$ cat src/rtl/rot_pkg.sv
// -----------------------------------------------------------------------------
// rot_pkg
//   Shared definitions for the hash-datapath rotators (rotl_pipe and the
//   existing right-rotator).
//
//   Contents:
//     ROT_DATA_WIDTH   default operand width (256)
//     ROT_SHIFT_WIDTH  shift bits actually used = log2(width) (8)
//     rot_word_t       operand word at the default width
//     rotl_const       rotate left by the fixed amount 2^k
//     rotr_const       rotate right by the fixed amount 2^k
//     stage_amount     rotate distance handled by pipeline stage k
//
//   The functions work on the default width only. The pipelined rotators
//   slice inline so they stay correct when they are built at other widths.
// -----------------------------------------------------------------------------
package rot_pkg;

    localparam int ROT_DATA_WIDTH  = 256;
    localparam int ROT_SHIFT_WIDTH = $clog2(ROT_DATA_WIDTH);

    typedef logic [ROT_DATA_WIDTH-1:0] rot_word_t;

    // Rotate distance of stage k: stage k rotates by 2^k or by nothing.
    function automatic int unsigned stage_amount(input int unsigned k);
        return 32'd1 << k;
    endfunction

    // Rotate x left by 2^k. 2^k is reduced modulo the width, so a zero
    // distance returns x and the shift by the full width is never formed.
    function automatic rot_word_t rotl_const(input rot_word_t x, input int unsigned k);
        int unsigned n;
        n = stage_amount(k) % unsigned'(ROT_DATA_WIDTH);
        if (n == 32'd0) begin
            return x;
        end else begin
            return (x << n) | (x >> (unsigned'(ROT_DATA_WIDTH) - n));
        end
    endfunction

    // Rotate x right by 2^k. This is the inverse of rotl_const.
    function automatic rot_word_t rotr_const(input rot_word_t x, input int unsigned k);
        int unsigned n;
        n = stage_amount(k) % unsigned'(ROT_DATA_WIDTH);
        if (n == 32'd0) begin
            return x;
        end else begin
            return (x >> n) | (x << (unsigned'(ROT_DATA_WIDTH) - n));
        end
    endfunction

endpackage

$ cat src/rtl/rotl_pipe_if.sv
// -----------------------------------------------------------------------------
// rotl_pipe_if
//   Operand and result stream bundle for rotl_pipe.
//
//   Parameter:
//     DATA_WIDTH  operand width. It must match the DATA_WIDTH of the rotl_pipe
//                 that is attached.
//
//   Signals:
//     in_valid   producer -> unit      a_in/shift_in carry an operand
//     in_ready   unit -> producer      unit accepts an operand this cycle
//     a_in       producer -> unit      word to rotate
//     shift_in   producer -> unit      rotate amount (only the low log2 bits count)
//     out_valid  unit -> consumer      a_out holds a result
//     out_ready  consumer -> unit      consumer takes the result this cycle
//     a_out      unit -> consumer      rotated word
//
//   Modports:
//     master  the environment side (producer and consumer)
//     slave   the rotator side
// -----------------------------------------------------------------------------
interface rotl_pipe_if
    import rot_pkg::*;
#(
    parameter int DATA_WIDTH = ROT_DATA_WIDTH
);

    logic                  in_valid;
    logic                  in_ready;
    logic [DATA_WIDTH-1:0] a_in;
    logic [DATA_WIDTH-1:0] shift_in;
    logic                  out_valid;
    logic                  out_ready;
    logic [DATA_WIDTH-1:0] a_out;

    modport master (
        output in_valid,
        output a_in,
        output shift_in,
        output out_ready,
        input  in_ready,
        input  out_valid,
        input  a_out
    );

    modport slave (
        input  in_valid,
        input  a_in,
        input  shift_in,
        input  out_ready,
        output in_ready,
        output out_valid,
        output a_out
    );

endinterface

$ cat src/rtl/rotl_stage.sv
// -----------------------------------------------------------------------------
// rotl_stage
//   One stage of the rotate-left pipeline. On advance the stage registers its
//   input word, rotated left by 2^STAGE when in_shift[STAGE] is set and
//   unchanged otherwise. The valid bit and the shift amount travel with the
//   word. When advance is low every register holds its value.
//
//   Parameters:
//     DATA_WIDTH   word width (power of two, >= 2)
//     SHIFT_WIDTH  width of the shift amount carried along
//     STAGE        index of this stage. The stage rotates by 2^STAGE.
//
//   Ports:
//     clk        rising-edge clock
//     rst_n      asynchronous active-low reset; clears valid, data and shift
//     advance    the whole pipe moves this cycle
//     in_valid   incoming slot holds an operand
//     in_data    incoming word
//     in_shift   incoming shift amount
//     out_valid  registered valid bit
//     out_data   registered (conditionally rotated) word
//     out_shift  registered shift amount, passed to the next stage
// -----------------------------------------------------------------------------
module rotl_stage
    import rot_pkg::*;
#(
    parameter int DATA_WIDTH  = ROT_DATA_WIDTH,
    parameter int SHIFT_WIDTH = ROT_SHIFT_WIDTH,
    parameter int STAGE       = 0
) (
    input  logic                   clk,
    input  logic                   rst_n,
    input  logic                   advance,
    input  logic                   in_valid,
    input  logic [DATA_WIDTH-1:0]  in_data,
    input  logic [SHIFT_WIDTH-1:0] in_shift,
    output logic                   out_valid,
    output logic [DATA_WIDTH-1:0]  out_data,
    output logic [SHIFT_WIDTH-1:0] out_shift
);

    // The highest stage rotates by DATA_WIDTH/2, so both slices below stay in range.
    localparam int AMT = 1 << STAGE;

    logic [DATA_WIDTH-1:0]  rot_s;
    logic                   valid_d;
    logic                   valid_q;
    logic [DATA_WIDTH-1:0]  data_d;
    logic [DATA_WIDTH-1:0]  data_q;
    logic [SHIFT_WIDTH-1:0] shift_d;
    logic [SHIFT_WIDTH-1:0] shift_q;

    // Fixed rotate by 2^STAGE. This is pure wiring, selected by one shift bit.
    always_comb begin
        rot_s = in_data;
        if (in_shift[STAGE]) begin
            rot_s = {in_data[DATA_WIDTH-1-AMT:0], in_data[DATA_WIDTH-1:DATA_WIDTH-AMT]};
        end else begin
            rot_s = in_data;
        end
    end

    // Next state: load on advance, otherwise hold. A bubble loads valid=0.
    always_comb begin
        valid_d = valid_q;
        data_d  = data_q;
        shift_d = shift_q;
        if (advance) begin
            valid_d = in_valid;
            data_d  = rot_s;
            shift_d = in_shift;
        end else begin
            valid_d = valid_q;
            data_d  = data_q;
            shift_d = shift_q;
        end
    end

    // Stage registers with asynchronous clear.
    always_ff @(posedge clk or negedge rst_n) begin
        if (!rst_n) begin
            valid_q <= 1'b0;
            data_q  <= {DATA_WIDTH{1'b0}};
            shift_q <= {SHIFT_WIDTH{1'b0}};
        end else begin
            valid_q <= valid_d;
            data_q  <= data_d;
            shift_q <= shift_d;
        end
    end

    assign out_valid = valid_q;
    assign out_data  = data_q;
    assign out_shift = shift_q;

endmodule

$ cat src/rtl/rotl_pipe.sv
// -----------------------------------------------------------------------------
// rotl_pipe
//   Pipelined rotate-left unit. It is the inverse of the right-rotator in the
//   hash datapath. It accepts one operand per cycle and returns a_in rotated
//   left by (shift_in mod DATA_WIDTH) SHIFT_WIDTH cycles after acceptance.
//   Stage k rotates by 2^k when bit k of the shift is set.
//
//   Handshake:
//     advance  = enable & (~out_valid | out_ready)
//     in_ready = advance, forced low while rst_n is low
//   All stages move together or all hold, so the pipe never collapses
//   bubbles. Results leave in acceptance order. When the pipe is full and
//   out_ready and in_valid are both high in the same cycle, the result leaves
//   and the new operand enters on the same edge.
//
//   Parameters:
//     DATA_WIDTH   operand width (power of two, >= 2). It must equal the width
//                  of the attached interface.
//     SHIFT_WIDTH  log2(DATA_WIDTH). This is both the number of shift bits
//                  used and the pipeline depth.
//
//   Ports:
//     clk     rising-edge clock
//     rst_n   asynchronous active-low reset. It flushes all in-flight operands.
//     enable  global advance enable. When low, the whole pipe holds.
//     bus     rotl_pipe_if.slave: in_valid/in_ready/a_in/shift_in and
//             out_valid/out_ready/a_out
//
//   a_out and out_valid come straight from the last stage's registers.
// -----------------------------------------------------------------------------
module rotl_pipe
    import rot_pkg::*;
#(
    parameter int DATA_WIDTH  = ROT_DATA_WIDTH,
    parameter int SHIFT_WIDTH = $clog2(DATA_WIDTH)
) (
    input  logic        clk,
    input  logic        rst_n,
    input  logic        enable,
    rotl_pipe_if.slave  bus
);

    logic advance_s;
    logic in_ready_s;
    logic accept_s;

    // Outputs of every stage. Index SHIFT_WIDTH-1 is the last stage.
    logic                   valid_s [SHIFT_WIDTH];
    logic [DATA_WIDTH-1:0]  data_s  [SHIFT_WIDTH];
    logic [SHIFT_WIDTH-1:0] shift_s [SHIFT_WIDTH];

    // The shift bits above SHIFT_WIDTH are ignored. This is how shifts of
    // DATA_WIDTH or more wrap modulo DATA_WIDTH. After the last stage the
    // shift has no further use.
    logic unused_shift_s;

    // Handshake glue. A full pipe can still advance when the consumer takes the head.
    always_comb begin
        advance_s  = enable & (~bus.out_valid | bus.out_ready);
        in_ready_s = advance_s & rst_n;
        accept_s   = bus.in_valid & in_ready_s;
    end

    assign bus.in_ready = in_ready_s;

    for (genvar g = 0; g < SHIFT_WIDTH; g++) begin : g_stage
        logic                   v_in_s;
        logic [DATA_WIDTH-1:0]  d_in_s;
        logic [SHIFT_WIDTH-1:0] s_in_s;

        if (g == 0) begin : g_first
            // Stage 0 takes the operand. When no operand is accepted it takes a bubble.
            assign v_in_s = accept_s;
            assign d_in_s = bus.a_in;
            assign s_in_s = bus.shift_in[SHIFT_WIDTH-1:0];
        end else begin : g_next
            assign v_in_s = valid_s[g-1];
            assign d_in_s = data_s[g-1];
            assign s_in_s = shift_s[g-1];
        end

        rotl_stage #(
            .DATA_WIDTH  (DATA_WIDTH),
            .SHIFT_WIDTH (SHIFT_WIDTH),
            .STAGE       (g)
        ) u_stage (
            .clk       (clk),
            .rst_n     (rst_n),
            .advance   (advance_s),
            .in_valid  (v_in_s),
            .in_data   (d_in_s),
            .in_shift  (s_in_s),
            .out_valid (valid_s[g]),
            .out_data  (data_s[g]),
            .out_shift (shift_s[g])
        );
    end

    assign bus.out_valid = valid_s[SHIFT_WIDTH-1];
    assign bus.a_out     = data_s[SHIFT_WIDTH-1];

    assign unused_shift_s = ^{bus.shift_in[DATA_WIDTH-1:SHIFT_WIDTH], shift_s[SHIFT_WIDTH-1]};

endmodule

$ cat src/flat_wrapper.sv
// flat-port wrapper written by rule: the top's interface ports become plain ports
module rotl_pipe_flat import rot_pkg::*;
#(
    parameter int DATA_WIDTH  = ROT_DATA_WIDTH,
    parameter int SHIFT_WIDTH = $clog2(DATA_WIDTH)
)
  (clk, rst_n, enable, bus_in_valid, bus_a_in, bus_shift_in, bus_out_ready, bus_in_ready, bus_out_valid, bus_a_out);
  rotl_pipe_if #(.DATA_WIDTH(DATA_WIDTH)) bus_i ();
  input  logic clk;
  input  logic rst_n;
  input  logic enable;
  input wire logic [$bits(bus_i.in_valid)-1:0] bus_in_valid;
  input wire logic [$bits(bus_i.a_in)-1:0] bus_a_in;
  input wire logic [$bits(bus_i.shift_in)-1:0] bus_shift_in;
  input wire logic [$bits(bus_i.out_ready)-1:0] bus_out_ready;
  output wire logic [$bits(bus_i.in_ready)-1:0] bus_in_ready;
  output wire logic [$bits(bus_i.out_valid)-1:0] bus_out_valid;
  output wire logic [$bits(bus_i.a_out)-1:0] bus_a_out;
  assign bus_i.in_valid = bus_in_valid;
  assign bus_i.a_in = bus_a_in;
  assign bus_i.shift_in = bus_shift_in;
  assign bus_i.out_ready = bus_out_ready;
  assign bus_in_ready = bus_i.in_ready;
  assign bus_out_valid = bus_i.out_valid;
  assign bus_a_out = bus_i.a_out;
  rotl_pipe #(.DATA_WIDTH(DATA_WIDTH), .SHIFT_WIDTH(SHIFT_WIDTH)) u_core (.clk(clk), .rst_n(rst_n), .enable(enable), .bus(bus_i));
endmodule
$ cat config.mk
export PLATFORM = ihp-sg13g2
export DESIGN_NAME = rotl_pipe_flat
export DESIGN_NICKNAME = d
export VERILOG_FILES = /design/src/rtl/rot_pkg.sv /design/src/rtl/rotl_pipe_if.sv /design/src/rtl/rotl_stage.sv /design/src/rtl/rotl_pipe.sv /design/src/flat_wrapper.sv
export SDC_FILE = /design/constraint.sdc
export NUM_CORES = 2
export LEC_CHECK = 0
export BUFFER_PORTS_ARGS = -buffer_cell sg13g2_buf_2
export CORE_ASPECT_RATIO = 1.1
export CORE_MARGIN = 20
export CORE_UTILIZATION = 65
export DETAILED_ROUTE_END_ITERATION = 8
export MAX_ROUTING_LAYER = Metal4
export PLACE_DENSITY = 0.95
export SETUP_SLACK_MARGIN = 0.5
export SYNTH_ARGS = -nofsm -noshare
export SYNTH_HDL_FRONTEND = slang
export SYNTH_SLANG_ARGS = --single-unit
$ cat constraint.sdc
create_clock -name clk -period 1.46 [get_ports clk]
set_input_delay 0.219 -clock clk [delete_from_list [all_inputs] [get_ports clk]]
set_output_delay 0.219 -clock clk [all_outputs]
set_load 0.02 [all_outputs]
# After elaboration in Yosys (flattened, before gate mapping)
# Index checks and enable logic that the tools add are counted.
word_totals:
  register_bits: 2112
  input_bits: 517
  elab_cells: 36
op_classes:
  mux: 8
  bitwise: 5
op_table:
  columns: ["operator", "count"]
  rows:
  - ["$mux 256", 8]
  - ["$and 1x1->1", 3]
  - ["$not 1->1", 1]
  - ["$or 1x1->1", 1]

# Logic depth before layout (Yosys ltp)
logic_depth:
  word_depth: 5
  depth_mapped: 7
  ltp_nobuf: 3

# By module
# Synthesis repeated with hierarchy kept, for this count alone.
hier_totals:
  hier_cells: 6764
  area_unflattened_um2: 192609.4
by_module_without_submodules:
  columns: ["mod", "instances", "cells_per_inst", "area_each_um2"]
  rows:
  - ["rotl_stage", 8, 845, 24069.8]
  - ["rotl_pipe", 1, 4, 50.8]

# Worst setup path before layout
# OpenSTA, ideal clock, no wires.
synth_path:
  path_kind: "in2out"
  startpoint: "in bus_out_ready"
  endpoint: "out bus_in_ready"
  t_arrival_ns: 0.811
  required_ns: 1.241
  path_slack_ns: 0.430
  cell_stages: 6
  path_buffers: 3
  cell_sequence: "nand2b_2 and2_2 buf_16 buf_8 buf_8 and2_1"
synth_between:
  elab_chain_len: 3
synth_rtl:
  columns: ["item", "line", "source"]
  rows:
  - ["start, declared", "flat_wrapper.sv:15", "input wire logic [$bits(bus_i.out_ready)-1:0] bus_out_ready;"]
  - ["$or 1x1->1", "rotl_pipe.sv:59", "advance_s = enable & (~bus.out_valid | bus.out_ready);"]
  - ["$and 1x1->1", "rotl_pipe.sv:59", null]
  - ["$and 1x1->1", "rotl_pipe.sv:60", "in_ready_s = advance_s & rst_n;"]
  - ["end, declared", "flat_wrapper.sv:16", "output wire logic [$bits(bus_i.in_ready)-1:0] bus_in_ready;"]
# No other way between the ends.

# Final worst setup path
layout_path:
  startpoint: "reg u_core.g_stage[7].u_stage.valid_q"
  endpoint: "reg u_core.g_stage[0].u_stage.data_q[162]"
layout_between:
  elab_chain_len: 3
layout_rtl:
  columns: ["item", "line", "source"]
  rows:
  - ["start, declared", "rotl_stage.sv:47", "logic valid_q;"]
  - ["start signal, assigned", "rotl_stage.sv:86", "valid_q <= valid_d;"]
  - ["$not 1->1", "rotl_pipe.sv:59", null]
  - ["$or 1x1->1", "rotl_pipe.sv:59", null]
  - ["$and 1x1->1", "rotl_pipe.sv:59", null]
  - ["end signal, assigned", "rotl_stage.sv:83", "data_q <= {DATA_WIDTH{1'b0}};"]
  - ["end signal, assigned", "rotl_stage.sv:87", "data_q <= data_d;"]
  - ["end, declared", "rotl_stage.sv:49", "logic [DATA_WIDTH-1:0] data_q;"]
# No other way between the ends.
# A chain may end at the register's enable or synchronous reset.

==> impl_metrics.toml <==
[global_route]
grt_use_metal3_pct = 25.3
metal2_usage_pct = 45.2
antenna_found_initial = 0
grt.busiest_layer = "Metal2"
grt_max_degree = 17
grt_pass1_vias = 70800
grt_use_metal4_pct = 3.43
grt_pass1_wl_um = 685000
grt-ovfl-total = 0
grt_use_total_pct = 24.7

[drt]
drcViolationCount = 0
vias_per_cell = 8.53
metal2_length_um = 253000
drtPass1Iterations = 5
avgRoutedWirePerCell_um = 59.7
wl_metal3_um = 203000
drt_iter0_drc = 8335
ant_nets = 0
via_count = 74300
routed_wirelength_um = 519000
wl_metal4_um = 63900

[floorplanning]
die_h_um = 608
die_w_um = 556
core_area_mm2 = 0.291
start_util_pct = 65.6
nWellTaps = 0
rows = 149
boundaryPins = 775
dieArea_mm2 = 0.338

[power]
peakVddDrop_mv = 18.4
leakage_nw = 7020
powerDensity_mw_per_mm2 = 1270
total_power_mw = 280

[synth]
ys_seq_area_share_pct = 53.6
synth_top_area_share_pct = 53.6
syn_area_mm2 = 0.191
avgSynthCellArea_um2 = 28.4
synth-seq-cells = 2084
synth_cells = 6704
synth.area.top_cells = "dfrbpq_1 (54%), mux2_1 (39%), buf_16 (5.5%)"
yosysUniqueCellTypes = 9
synthesis.nets = 7221
ys.warnings.count = 1
yosys.area.top_type = "dfrbpq_1"

[timing]
skew_ns = 0.0227
final_hold_viol_count = 0
worst_pin_slew_ns = 0.383
relSlewSlack_pct = 84.7
fin_crit_ns = 1.64
fin_ws_ns = -0.178
slew_violations = 0
finalSetupViolCount = 402
min_period_over_period_pct = 112
fanout_violations = 1
rsz0062_at_grt = "yes"
max_freq_mhz = 610

[worst_setup_path]
worst_setup_path_end_kind = "register"
path_cells = "nand2b_2 > and2_2 > buf_1 > buf_8 > buf_8 > buf_1 > buf_8 > buf_8 > buf_8 > buf_4 > buf_2 > mux2_1"
cpMaxStageDelayCell = "mux2_1"
critPathMaxFanout = 8
cpPeakStageDelay_ns = 0.21
cp_common_cell = "buf_8"
startpoint_type = "register"
critPathKind = "reg -> reg"
arrival_ns = 1.95
crit_required_ns = 1.77

[clock_tree]
cts-root-buf = "buf_16"
cts_num_sinks = 2084
cts_tree = "built"
clock_latency_ns = 0.46
cts_buffers = 342
clock_path_buffers = 4
clk_transition_reported_paths_ns = 0.03
cts_max_level = 6

[place]
placed_area_mm2 = 0.198
dp_hpwl_um = 317000
dp_slack_ns = -0.494
routabilityCongestion = 0.760
numPortBuffers = 526

[finish]
n_fill_cell = 8446
nets = 9204
drive_above_1_share_pct = 19.4
diodes = 0
final_area_mm2 = 0.220
post-route-util_pct = 75.8
syn2layout_area_growth_pct = 15.5

[outcome]
status = "finished, violations left"
violations = "max-fanout violations, negative setup slack"

[hold_path]
hold_path.class = "in -> reg"

[job]
maxCapViolCount = 0
cells in the final DEF (no fill, tap or decap), types with 4 or more instances in the layout:
| master | n |
|---|---|
| buf_2 | 837 |
| dlygate4sd3_1 | 288 |
| buf_8 | 335 |
| mux2_1 | 4130 |
| dfrbpq_2 | 4 |
| buf_4 | 128 |
| dfrbpq_1 | 2080 |
| buf_16 | 381 |
| buf_1 | 510 |
worst max-delay path: cells and delay by family, from the launching register on:
family | cells | cell delay (ns)
buf+inv | 9 | 0.89
flops | 1 | 0.19
mux | 1 | 0.21
simple gates | 2 | 0.22
layer usage:
metal   vias to the layer above  part of all wire, %
Metal1                    30300                    -
Metal2                    38200                   49
Metal3                     5744                   39
Metal4                        0                   12
Metal5                        -                    0
repair_timing:
item                                    in CTS  in global routing
endpoints found under the setup margin    2399               2433
setup buffers                                9                 11
hold buffers                               288                  0
hold endpoints to repair                   258                  0
resized for setup                           80                170
pin swaps                                    0                  1
report_power, final:
group          total (mW)  switching [mW]  internal [mW]
clock                54.9            19.3           35.6
sequential            138            23.0            115
combinational        86.6            38.2           48.4
logic make-up (layout without fill, tap and decap cells):
logic type / after synthesis / count (layout) / synth area share, %
multiplexers: 4132 / 4132 / 39.3
flip-flops: 2084 / 2084 / 53.6
buffers and inverters: 483 / 2480 / 7.06
AND/OR/NAND/NOR: 5 / 5 / 0.0267
layout make-up:
| type | instances | area (um^2) | area share [%] |
|---|---|---|---|
| timing repair buffer | 2122 | 26800 | 12.2 |
| sequential | 2084 | 102000 | 46.4 |
| clock inverter | 1 | 10.9 | 0.00494 |
| clock buffer | 357 | 16200 | 7.35 |
| multi-input combinational | 4137 | 75000 | 34.1 |
registers in the layout (all words and copies together) (netlist names):
name / count
u_core.g_stage.u_stage.out_valid: 8
u_core.g_stage.u_stage.out_shift: 28
u_core.g_stage.u_stage.out_data: 2048
cells in the mapped netlist:
master and count:
dfrbpq_1 2084, and2_1 2, and2_2 1, buf_16 229, mux2_1 4132, nand2_1 1
buf_2 201, buf_8 53, nand2b_2 1
through the flow:
step | setup TNS, ns | instances | hold WS (ns)
6_report | -16.90 | 8701 | 0.142
5_1_grt | -31.32 | 8701 | 0.00403
4_1_cts | -0.519 | 8689 | 0.00412
3_5_place_dp | -106.94 | 8034 | 0.309
3_3_place_gp | -0.104 | 7991 | 0.306
2_1_floorplan | 0 | 6704 | 0.299
path summary, 6_finish.rpt:
check | start | to | slack [ns] | cells after the start
worst max-delay path | u_core.g_stage[7].u_stage.out_valid | u_core.g_stage[0].u_stage.out_data[162] | -0.18 | 12
worst min-delay path | bus_a_in[23] | u_core.g_stage[0].u_stage.out_data[23] | 0.14 | 3
worst max register to register | u_core.g_stage[7].u_stage.out_valid | u_core.g_stage[0].u_stage.out_data[162] | -0.18 | 12
worst min register to register | u_core.g_stage[7].u_stage.out_data[11] | u_core.g_stage[7].u_stage.out_data[11] | 0.31 | 1
max in group asynchronous | rst_n | u_core.g_stage[5].u_stage.out_data[221] | 0.10 | 6
min in group asynchronous | rst_n | u_core.g_stage[7].u_stage.out_data[16] | 0.39 | 2
(Power assumes the default switching activity.)
